$ cat config.mk
export PLATFORM = ihp-sg13g2
export DESIGN_NAME = serial_deframer
export DESIGN_NICKNAME = d
export VERILOG_FILES = /design/src/rtl/deframer_pkg.sv /design/src/rtl/deframer_outbuf.sv /design/src/rtl/serial_deframer.sv
export SDC_FILE = /design/constraint.sdc
export NUM_CORES = 1
export LEC_CHECK = 0
export BUFFER_PORTS_ARGS = -buffer_cell sg13g2_buf_1
export CAP_MARGIN = 20
export CORE_AREA = 18 18 81 84
export CTS_CLUSTER_SIZE = 6
export DETAILED_ROUTE_END_ITERATION = 7
export DIE_AREA = 0 0 99 102
export HOLD_SLACK_MARGIN = 0.06
export MAX_ROUTING_LAYER = Metal4
export PLACE_DENSITY = 0.77
export SLEW_MARGIN = 20
export SYNTH_ARGS = -nofsm -noshare
export SYNTH_HDL_FRONTEND = slang
export SYNTH_SLANG_ARGS = --single-unit
$ cat constraint.sdc
create_clock -name Clk -period 0.99 [get_ports Clk]
set_clock_uncertainty 0.15 [all_clocks]
set_input_delay 0 -clock Clk [delete_from_list [all_inputs] [get_ports Clk]]
set_output_delay 0 -clock Clk [all_outputs]
set_load 0.03 [all_outputs]
$ cat src/rtl/deframer_pkg.sv
// Shared types and constants for the serial deframer.
// PARITY_EN adds one even-parity bit to every frame.
package deframer_pkg;

    typedef enum logic {
        COLLECT = 1'b0,
        PARITY  = 1'b1
    } collect_state_t;

    localparam int DATA_W_DEFAULT = 8;

`ifdef PARITY_EN
    localparam int PARITY_BITS = 1;
`else
    localparam int PARITY_BITS = 0;
`endif

    localparam int FRAME_LEN_DEFAULT = DATA_W_DEFAULT + PARITY_BITS;

    function automatic int frame_len(input int data_w);
        return data_w + PARITY_BITS;
    endfunction

endpackage

$ cat src/rtl/deframer_outbuf.sv
// One-entry valid/ready holding register for completed words.
// A completion that finds the entry occupied and not draining is dropped and flagged sticky.
module deframer_outbuf
    import deframer_pkg::*;
#(
    parameter int DATA_W = DATA_W_DEFAULT
) (
    input  logic              Clk,
    input  logic              nReset,
    input  logic              Clr,
    input  logic              Load,
    input  logic [DATA_W-1:0] LoadWord,
    input  logic              LoadPerr,
    input  logic              Ready,
    output logic [DATA_W-1:0] Dout,
    output logic              Valid,
    output logic              ParityErr,
    output logic              Overrun
);

    always_ff @(posedge Clk or negedge nReset) begin
        if (!nReset) begin
            Dout      <= '0;
            Valid     <= 1'b0;
            ParityErr <= 1'b0;
            Overrun   <= 1'b0;
        end else if (Clr) begin
            // Dout is deliberately left alone on a flush
            Valid   <= 1'b0;
            Overrun <= 1'b0;
        end else if (Load) begin
            if (!Valid || Ready) begin
                Dout      <= LoadWord;
                ParityErr <= LoadPerr;
                Valid     <= 1'b1;
            end else begin
                Overrun <= 1'b1;
            end
        end else if (Valid && Ready) begin
            Valid <= 1'b0;
        end
    end

endmodule

$ cat src/rtl/serial_deframer.sv
// Serial-in, parallel-out receiver: LSB-first bit collection into a one-entry output buffer.
// Define PARITY_EN to append an even-parity bit to each frame and make ParityErr live.
//
// state   | meaning
// COLLECT | shifting in data bits, BitCnt counts them
// PARITY  | all data bits held, next sampled bit is the parity bit
module serial_deframer
    import deframer_pkg::*;
#(
    parameter int DATA_W = DATA_W_DEFAULT
) (
    input  logic                        Clk,
    input  logic                        nReset,
    input  logic                        Clr,
    input  logic                        ShiftEn,
    input  logic                        Sin,
    input  logic                        Ready,
    output logic [DATA_W-1:0]           Dout,
    output logic                        Valid,
    output logic                        ParityErr,
    output logic                        Overrun,
    output logic [$clog2(DATA_W+2)-1:0] BitCnt
);

    localparam int CNT_W = $clog2(DATA_W + 2);
    localparam int FRAME_LEN = frame_len(DATA_W);
    localparam logic [CNT_W-1:0] LAST_BIT = CNT_W'(FRAME_LEN - 1);

    logic [CNT_W-1:0]  bit_cnt;
    logic [CNT_W-1:0]  bit_cnt_nxt;
    logic              sample;
    logic              complete;
    logic [DATA_W-1:0] word;
    logic              word_perr;

    assign sample = ShiftEn & ~Clr;

`ifdef PARITY_EN
    collect_state_t    state;
    collect_state_t    state_nxt;
    logic [DATA_W-1:0] shreg;

    always_ff @(posedge Clk or negedge nReset) begin
        if (!nReset) begin
            state   <= COLLECT;
            bit_cnt <= '0;
            shreg   <= '0;
        end else begin
            state   <= state_nxt;
            bit_cnt <= bit_cnt_nxt;
            if (Clr) begin
                shreg <= '0;
            end else if (sample && state == COLLECT) begin
                shreg <= {Sin, shreg[DATA_W-1:1]};
            end
        end
    end

    always_comb begin
        state_nxt   = state;
        bit_cnt_nxt = bit_cnt;
        complete    = 1'b0;
        word        = shreg;
        word_perr   = ^{shreg, Sin};
        if (Clr) begin
            state_nxt   = COLLECT;
            bit_cnt_nxt = '0;
        end else if (ShiftEn) begin
            case (state)
                COLLECT: begin
                    bit_cnt_nxt = bit_cnt + CNT_W'(1);
                    if (bit_cnt == LAST_BIT - CNT_W'(1)) begin
                        state_nxt = PARITY;
                    end
                end
                PARITY: begin
                    complete    = 1'b1;
                    bit_cnt_nxt = '0;
                    state_nxt   = COLLECT;
                end
                default: state_nxt = COLLECT;
            endcase
        end
    end
`else
    // Only DATA_W-1 bits are stored; the final bit joins straight from Sin on completion.
    logic [DATA_W-2:0] shreg;

    assign word      = {Sin, shreg};
    assign word_perr = 1'b0;

    always_ff @(posedge Clk or negedge nReset) begin
        if (!nReset) begin
            bit_cnt <= '0;
            shreg   <= '0;
        end else begin
            bit_cnt <= bit_cnt_nxt;
            if (Clr) begin
                shreg <= '0;
            end else if (sample) begin
                shreg <= word[DATA_W-1:1];
            end
        end
    end

    always_comb begin
        bit_cnt_nxt = bit_cnt;
        complete    = 1'b0;
        if (Clr) begin
            bit_cnt_nxt = '0;
        end else if (ShiftEn) begin
            if (bit_cnt == LAST_BIT) begin
                complete    = 1'b1;
                bit_cnt_nxt = '0;
            end else begin
                bit_cnt_nxt = bit_cnt + CNT_W'(1);
            end
        end
    end
`endif

    assign BitCnt = bit_cnt;

    deframer_outbuf #(
        .DATA_W (DATA_W)
    ) u_outbuf (
        .Clk       (Clk),
        .nReset    (nReset),
        .Clr       (Clr),
        .Load      (complete),
        .LoadWord  (word),
        .LoadPerr  (word_perr),
        .Ready     (Ready),
        .Dout      (Dout),
        .Valid     (Valid),
        .ParityErr (ParityErr),
        .Overrun   (Overrun)
    );

endmodule

==> results of run 1 <==
metrics by stage:
step                      cell area (µm²)  cells
final                                1992    117
after global routing                 1992    117
after CTS                            1950    114
after detailed placement             1774     99
after global placement               1774     99
after floorplan                      1608     75
kinds of logic after synthesis:
kind of cell | share of synthesized area
multiplexers | 0.09081
XOR/XNOR | 0.02724
buffers and inverters | 0.04427
AND/OR/NAND/NOR | 0.1385
AO/OA/AOI/OAI | 0.05108
other | 0.004540
flip-flops | 0.6436
cell usage after synthesis (2+ instances only):
cell / count
a21oi_1: 9
buf_1: 3
dfrbpq_1: 21
inv_1: 2
mux2_1: 8
nand2_1: 8
nand2b_1: 7
nand3_1: 2
nor2_1: 5
xor2_1: 2
state kept, by name, summed over array words and instances (netlist names):
| signal | count |
|---|---|
| shreg | 7 |
| u_outbuf.Valid | 1 |
| u_outbuf.Dout | 8 |
| u_outbuf.Overrun | 1 |
| BitCnt | 4 |
routing by layer:
layer	GRT usage	part of all wire
Metal2	0.09591	0.54
Metal3	0.06800	0.45
Metal4	0	0.012
Metal5	-	0
path summary, 6_finish.rpt:
| path | from | endpoint | depth (start not counted) |
|---|---|---|---|
| max | BitCnt[1]$_DFFE_PN0P_ | u_outbuf.Dout[0]$_DFFE_PN0P_ | 4 |
| min | ShiftEn | u_outbuf.Valid$_DFFE_PN0P_ | 5 |
| max reg2reg | BitCnt[1]$_DFFE_PN0P_ | u_outbuf.Dout[0]$_DFFE_PN0P_ | 4 |
| min reg2reg | u_outbuf.Overrun$_DFFE_PN0P_ | u_outbuf.Overrun$_DFFE_PN0P_ | 2 |
| max in group asynchronous | nReset | shreg[3]$_DFFE_PN0P_ | 3 |
| min in group asynchronous | nReset | BitCnt[2]$_DFFE_PN0P_ | 2 |
critical path, cell delays in order (launching register included):
cell      delay (ps)
dfrbpq_2         200
and4_1           160
nand3b_1         120
buf_8            120
mux2_1           120
what timing repair did:
action / CTS / global route
hold buffers: 7 / 1
setup buffers: 0 / 2
setup endpoints to repair: 0 / 10
endpoints found under the hold margin: 14 / 1
resized for setup: 0 / 2
power groups by stage:
stage	registers (mW)	clock network [mW]	logic, mW
6_report	1.16	0.297	0.0909
4_1_cts	1.16	0.303	0.0848
3_5_place_dp	1.18	0	0.0679
2_1_floorplan	1.19	0	0.0296
3_3_place_gp	1.18	0	0.0662
5_1_grt	1.16	0.334	0.0997
cell type report:
| cell class | instances | area, µm² | area share |
|---|---|---|---|
| clock inverter | 3 | 16.33 | 0.008197 |
| multi-input combinational | 46 | 495.3 | 0.2486 |
| inverter | 2 | 10.89 | 0.005464 |
| clock buffer | 5 | 45.36 | 0.02277 |
| sequential | 21 | 1034 | 0.5191 |
| tie | 1 | 7.258 | 0.003643 |
| timing repair buffer | 39 | 382.8 | 0.1922 |
==> key figures, run 1 <==
Outcome
  • Status: finished clean

Yosys
  • Warnings from Yosys: 1
  • Leading post-synthesis cells by cell area: dfrbpq_1, mux2_1, a21oi_1, nand2b_1, nand2_1
  • Cell taking the most area after synthesis: dfrbpq_1
  • Mapped Area: 1598 µm²
  • Synth unique cells: 18
  • Yosys reg bits: 21
  • Mapped Nets: 81
  • Register area share after synthesis: 0.6436
  • Post-synth top area share: 0.6436
  • Ys flop type: dfrbpq_1
  • Synthesized instance count: 75
  • Syn_area_per_cell: 21.31 µm²

Detailed routing
  • Routed wl Metal3: between 1 and 1.5 mm
  • Routed vias: 631
  • Routed Antenna Nets: 0
  • Initial DRC count: 30
  • # DRC: 0
  • Post-Route WL: between 2 and 3 mm
  • 1st-pass router iterations: 4
  • Wl on Metal2: 1.420 mm
  • DR vias/cell: 5.393
  • Metal4 WL: 31 µm
  • DR WL/cell: 22.43 µm

Pwr
  • Sw Pwr: approximately 240 µW
  • Pwr/cell area: 776.9 nW/µm²
  • Clock group share of total power: 0.192
  • Max rail drop VDD: 3.388 mV
  • Total Power: 1.548 mW
  • Sw Share: 0.1552
  • Power share of the combinational group: 0.059
  • LEAKAGE: between 100 and 150 nW
  • Reg power frac: 0.749
  • Internal: 1.307 mW

Floorplanning
  • Initial Util: 0.3986
  • Die Area: between 10000 and 15000 µm²
  • Core area: 4010 µm²
  • Die Wd: 99 µm
  • IO Pins: 21
  • # rows: 17
  • Tap cell count: 0
  • Die height: 102 µm

Layout
  • Leading cell type in the layout, fill and taps excluded: buf_1
  • Util after Layout: 0.4968
  • Ant diodes: 0
  • Most frequent cells in the layout: buf_1, dfrbpq_1, a21oi_1
  • NumNets Final: roughly 120
  • Ratio of cells with drive above 1 in the final layout: 0.1111
  • Area Overhead vs Synth: 24.63%
  • Fillers: 236

STA
  • Setup tns final: 0 ps
  • Max transition margin: 0.9260
  • Final hold vios: 0
  • Setup violators final: 0
  • Least-Margin Pin Slew: between 150 and 200 ps
  • Fin Hold WS: 60.70 ps
  • Final Critical Period: 983.1 ps
  • Max-fanout violation count: 0
  • Pins Over Slew Limit: 0
  • RSZ-0062 raised after global routing: true
  • Fmax: 1017 MHz
  • Fin crit share: 0.9930
  • Worst setup margin: 6.919 ps

Clock network
  • CTS tree: done
  • Root Driver: buf_2
  • H-tree levels: 2
  • Reg clk slew, reported paths: 60 ps
  • Clock Latency Late Sink: 200 ps
  • CTS Buf Count: 5
  • Clock Sinks: 21
  • Bufs on Longest Clock Path: 2

Critical path
  • CP Data Arrival Time: 920 ps
  • Critical setup path kind: reg -> reg
  • R2R setup slack: roughly 6.9 ps
  • CP max FO: 8
  • Worst Setup Start Kind: flip-flop
  • Worst Path Required: 920 ps
  • Worst Setup End Kind: flip-flop

Place
  • GP Congestion: around 0.6
  • I/O Buffers: 19
  • Dpl ws: 20.04 ps
  • HPWL after DPL: 1.867 mm

Hold path
  • Hold WC Path Type: in -> reg

Global route
  • Vias in the first global route: 682
  • Initial antenna violation count: 0
  • Grt total ovfl: 0
  • First-pass GRT wire length: around 4.3 mm
  • Largest net degree at the start of global routing: 9
  • All-Layer GR Usage: 0.05572

Job
  • MaxCap Viol Count: 0
Power figures use the tool's default switching activity.
==> run 2: changes to the inputs <==
PLACE_DENSITY = default   (was 0.77)
PLACE_DENSITY_LB_ADDON = 0.05   (was default)
==> run 2 against run 1 <==
Via count down 2.1%. Wire length down 1.7%. Sequential power about the same. Clock power about the same. Flip-flop and latch count unchanged. Final area down 0.64%. Critical endpoint is now u_outbuf.Dout[1]$_DFFE_PN0P_. Largest power group unchanged.
==> key figures, run 2 (synthesis results as in run 1) <==
Floorplanning
  • Initial Util: 0.3986
  • Die Area: approximately 10000 µm²
  • Die Wd: 99 µm
  • Tap cell count: 0
  • Die height: a little over 100 µm
  • IO Pins: 21
  • # rows: 17
  • Core area: 4010 µm²

Pwr
  • LEAKAGE: approximately 130 nW
  • Reg power frac: 0.750
  • Sw Pwr: 238.9 µW
  • Pwr/cell area: 779.9 nW/µm²
  • Clock group share of total power: 0.193
  • Power share of the combinational group: 0.057
  • Internal: around 1.3 mW
  • Max rail drop VDD: 3.678 mV
  • Sw Share: 0.1547

Job
  • MaxCap Viol Count: 0

Layout
  • Area Overhead vs Synth: 23.84%
  • NumNets Final: 123
  • Leading cell type in the layout, fill and taps excluded: buf_1
  • Max reg flops: 8
  • Util after Layout: 0.4937
  • Fillers: 245
  • Ratio of cells with drive above 1 in the final layout: 0.1017
  • Largest register by flop count: u_outbuf.Dout
  • Design Area, Final: 1980 µm²
  • Most frequent cells in the layout: buf_1, dfrbpq_1, a21oi_1
  • Ant diodes: 0

Global route
  • Largest net degree at the start of global routing: 9
  • Vias in the first global route: a little over 700
  • First-pass GRT wire length: 4.248 mm
  • Grt total ovfl: 0
  • Initial antenna violation count: 0
  • All-Layer GR Usage: 0.05558

Clock network
  • Reg clk slew, reported paths: 70 ps
  • Hold Buf Count CTS: 7
  • CTS tree: done
  • CTS Buf Count: 5
  • H-tree levels: 2
  • Bufs on Longest Clock Path: 2
  • Clock Sinks: 21
  • Post-CTS sizing: 0
  • Root Driver: buf_2
  • Clock Latency Late Sink: 200 ps

Critical path
  • Worst Setup End Kind: flip-flop
  • Critical setup path kind: reg -> reg
  • CP Data Arrival Time: about 900 ps
  • CP max FO: 8
  • Worst Setup Start Kind: flip-flop
  • Worst Path Required: 920 ps

Detailed routing
  • Routed wl Metal3: 1.180 mm
  • Initial DRC count: 20
  • # DRC: 0
  • Post-Route WL: 2.580 mm
  • Wl on Metal2: roughly 1.4 mm
  • DR WL/cell: 21.86 µm
  • DR vias/cell: between 5 and 6
  • Routed vias: ~600
  • 1st-pass router iterations: 2
  • Routed Antenna Nets: 0
  • Metal4 WL: 0 µm

Place
  • Post-DP Area: 1789 µm²
  • HPWL after DPL: 1.840 mm
  • GP Congestion: about 0.58
  • I/O Buffers: 19

Outcome
  • Status: finished clean

STA
  • Setup violators final: 0
  • Fin Hold WS: 43.05 ps
  • Pins Over Slew Limit: 0
  • RSZ-0062 raised after global routing: true
  • Least-Margin Pin Slew: 191.3 ps
  • Final Critical Period: 973.3 ps
  • Fmax: 1027 MHz
  • Final hold vios: 0
  • Fin crit share: 0.9831
  • Max-fanout violation count: 0
  • Setup tns final: 0 ps
  • Max transition margin: 0.9237

Hold path
  • Hold WC Path Type: in -> reg
[run 2: worst paths after layout]
| path | startpoint | cells past startpoint | slack, ps | to |
|---|---|---|---|---|
| hold / removal | ShiftEn | 4 | 40 | BitCnt[3]$_DFFE_PN0P_ |
| min in group asynchronous | nReset | 2 | 320 | BitCnt[1]$_DFFE_PN0P_ |
| hold reg to reg | u_outbuf.Overrun$_DFFE_PN0P_ | 2 | 150 | u_outbuf.Overrun$_DFFE_PN0P_ |
| max in group asynchronous | nReset | 3 | 150 | u_outbuf.Dout[4]$_DFFE_PN0P_ |
| setup / recovery | BitCnt[2]$_DFFE_PN0P_ | 4 | 20 | u_outbuf.Dout[1]$_DFFE_PN0P_ |
| setup reg to reg | BitCnt[2]$_DFFE_PN0P_ | 4 | 20 | u_outbuf.Dout[1]$_DFFE_PN0P_ |
[run 2: routing by layer]
layer   GRT usage  vias to the layer above  part of all wire
Metal1          -                      343                 -
Metal2    0.09638                      275              0.54
Metal3    0.06726                        0              0.46
Metal4          0                        0                 0
Metal5          -                        -                 0
[run 2: metrics by stage]
stage,power [mW],setup WS (ps),instances
after CTS,1.553,10.55,116
after floorplan,1.221,-38.53,75
after global placement,1.252,53.63,101
after detailed placement,1.253,36.05,101
after global routing,1.602,-38.82,118
final,1.544,16.73,118
[run 2: area by class of cell]
type,instances,area [µm²],area share
Tie cell,1,7.258,0.003666
Clock inverter,3,16.33,0.008249
Multi-Input combinational cell,46,495.3,0.2502
Inverter,2,10.89,0.005500
Timing Repair Buffer,40,370.1,0.1870
Sequential cell,21,1034,0.5225
Clock buffer,5,45.36,0.02291
[run 2: power groups by stage]
stage                     registers, mW  logic, mW  clock network, mW
after floorplan                    1.19     0.0296                  0
final                              1.16     0.0882              0.297
after global routing               1.16     0.0966              0.350
after global placement             1.18     0.0715                  0
after CTS                          1.16     0.0888              0.307
after detailed placement           1.18     0.0720                  0
[run 2: timing repair]
| action | CTS | global route |
|---|---|---|
| setup buffers | 0 | 2 |
| endpoints found under the setup margin | 0 | 9 |
| endpoints found under the hold margin | 16 | 2 |
[run 2: critical path, stage by stage (launching register included)]
cell and delay, ps:
dfrbpq_2 200, and4_1 160, nand3b_1 90, buf_4 120, mux2_1 130
==> run 3: changes to the inputs <==
CAP_MARGIN = 25   (was 20)
SYNTH_HIERARCHICAL = 1   (was default)
==> run 3 against run 2 <==
The flow now finishes with violations (negative hold slack, negative setup slack). Die area unchanged. Non-clock buffer count increased by 4. Wire length increased by 1.8%. Core utilization increased by 2.1 points. Global-route usage increased by 0.072 points. Flip-flop and latch count increased by 1. Via count increased by 1.8%. Sequential share of layout area increased by 0.26 points. Combinational power decreased by 7.5%. Worst setup slack got worse by 240 ps. Area after synthesis increased by 5.7%. Largest cell class unchanged. Highest routed layer unchanged.
==> key figures, run 3 <==
Outcome
  • Status: complete, but fails checks
  • Failing checks: negative hold slack, negative setup slack

Floorplanning
  • Core area: 4010 µm²
  • IO Pins: 21
  • Die Wd: a little under 100 µm
  • Die height: 102 µm
  • Tap cell count: 0
  • Initial Util: 0.4213
  • # rows: 17
  • Die Area: about 10000 µm²

Layout
  • Ant diodes: 0
  • Most frequent cells in the layout: buf_1, dfrbpq_1, mux2_1
  • Largest register by flop count: u_outbuf/Dout
  • Ratio of cells with drive above 1 in the final layout: 0.1129
  • Area Overhead vs Synth: 22.13%
  • NumNets Final: 129
  • Leading cell type in the layout, fill and taps excluded: buf_1
  • Util after Layout: 0.5145
  • Max reg flops: 8
  • Final cell count without fillers: ~120
  • Design Area, Final: between 2000 and 2500 µm²

Detailed routing
  • 1st-pass router iterations: 3
  • DR vias/cell: 5.073
  • # DRC: 0
  • Routed vias: ~630
  • Post-Route WL: approximately 2.6 mm
  • Routed Antenna Nets: 0
  • DR WL/cell: roughly 21 µm
  • Initial DRC count: 16

Critical path
  • CP Data Arrival Time: ~1100 ps
  • Worst Setup End Kind: flip-flop
  • Worst Path Required: a little over 900 ps
  • Critical setup path kind: reg -> reg
  • Worst Setup Start Kind: flip-flop
  • CP max FO: 6

STA
  • Max-fanout violation count: 0
  • Least-Margin Pin Slew: slightly below 200 ps
  • Final hold vios: 2
  • Fmax: ~830 MHz
  • RSZ-0062 raised after global routing: true
  • Fin crit share: 1.224
  • Fin Hold WS: -29.67 ps
  • Final Critical Period: 1212 ps
  • Max transition margin: 0.9225
  • Worst setup margin: -222.1 ps
  • Setup violators final: 9
  • Pins Over Slew Limit: 0

Clock network
  • Hold Buf Count CTS: 5
  • Reg clk slew, reported paths: 70 ps
  • Clock Latency Late Sink: 200 ps
  • Root Driver: buf_2
  • Clock Sinks: 22
  • CTS Buf Count: 5
  • H-tree levels: 2
  • Bufs on Longest Clock Path: 2
  • CTS tree: done

Global route
  • Grt total ovfl: 0
  • Largest net degree at the start of global routing: 9
  • Initial antenna violation count: 0
  • All-Layer GR Usage: 0.05630
  • First-pass GRT wire length: 4.291 mm
  • Vias in the first global route: 697

Place
  • Post-DP Area: 1901 µm²
  • I/O Buffers: 20
  • GP Congestion: 0.5988
  • HPWL after DPL: 1.954 mm
  • Placed Cells: roughly 110

Yosys
  • Mapped Nets: 82
  • Yosys reg bits: 22
  • Post-synth top area share: 0.6380
  • Leading post-synthesis cells by cell area: dfrbpq_1, mux2_1, a21oi_1, buf_8, nand2b_1
  • Synthesized instance count: between 70 and 80
  • Register area share after synthesis: 0.6380
  • Post-synth top cells: dfrbpq_1, mux2_1, a21oi_1, nand2_1, nand2b_1
  • Synth unique cells: 19
  • Mapped Area: 1689 µm²
  • Warnings from Yosys: 4
  • Cell taking the most area after synthesis: dfrbpq_1
  • Ys flop type: dfrbpq_1
  • Syn_area_per_cell: roughly 22 µm²
  • Cell with the most instances after synthesis: dfrbpq_1

Pwr
  • Pwr/cell area: roughly 780 nW/µm²
  • Max rail drop VDD: 4.624 mV
  • LEAKAGE: 130.5 nW

Job
  • MaxCap Viol Count: 0

Hold path
  • Hold WC Path Type: in -> reg
==> run 3: worst max-delay path, stage by stage (launching register included) <==
cell and delay [ps]:
dfrbpq_2 200, nand4_1 160, nor3_2 110, inv_1 60
nor3_2 110, buf_4 140, mux2_1 160
==> run 3: path summary, 6_finish.rpt <==
| path | startpoint | end | slack [ps] | cells after the start |
|---|---|---|---|---|
| setup / recovery | BitCnt[2]$_DFFE_PN0P_ | u_outbuf/Dout[1]$_DFFE_PN0P_ | -220 | 6 |
| min in group asynchronous | nReset | BitCnt[3]$_DFFE_PN0P_ | 260 | 2 |
| hold reg to reg | u_outbuf/Overrun$_DFFE_PN0P_ | u_outbuf/Overrun$_DFFE_PN0P_ | 150 | 2 |
| max in group asynchronous | nReset | u_outbuf/Dout[3]$_DFFE_PN0P_ | 150 | 3 |
| hold / removal | Clr | u_outbuf/Valid$_DFFE_PN0P_ | -30 | 5 |
| setup reg to reg | BitCnt[2]$_DFFE_PN0P_ | u_outbuf/Dout[1]$_DFFE_PN0P_ | -220 | 6 |
==> run 3: what timing repair did <==
action,in CTS,in global routing
endpoints found under the hold margin,11,2
setup buffers,1,1
endpoints found under the setup margin,9,10
resized for setup,1,0
pin swaps,1,1
==> run 3: layout make-up <==
cell class | instances | area (µm²)
flip-flops and latches | 22 | 1083
clock buffers | 6 | 52.62
multi-input cells | 48 | 528.0
repair buffers | 44 | 375.6
clock inverters | 2 | 10.89
fillers | 228 | 1947
tie cells | 1 | 7.258
inverters | 1 | 5.443
==> run 3: report_power, final <==
group          internal [mW]  switching [mW]  total (mW)
combinational         0.0356          0.0459      0.0816
sequential              1.21         0.00496        1.21
clock                  0.118           0.188       0.306
total                   1.36           0.238        1.60
==> run 3: routing by layer <==
metal	up-vias	wire length, µm	share of wire	GRT usage
Metal5	-	0	0	-
Metal3	0	1122	0.43	0.06280
Metal2	267	1505	0.57	0.1044
Metal1	362	-	-	-
Metal4	0	0	0	0
==> run 3: stage by stage <==
step | setup slack, ps | total power [mW] | setup TNS (ps)
3_3_place_gp | -168.3 | 1.306 | -1421
4_1_cts | -220.1 | 1.612 | -1865
2_1_floorplan | -207.3 | 1.276 | -1866
3_5_place_dp | -224.7 | 1.306 | -1841
5_1_grt | -293.6 | 1.655 | -2610
6_report | -222.1 | 1.600 | -1898
==> run 3: cell families after synthesis <==
family / Yosys count / share of synthesized area
AOI/OAI and AO/OA: 8 / 0.04296
buffers and inverters: 5 / 0.04941
xor gates and xnor gates: 3 / 0.02578
DFF: 22 / 0.6380
other: 1 / 0.004296
and+or+nand+nor: 28 / 0.1429
muxes: 9 / 0.09667
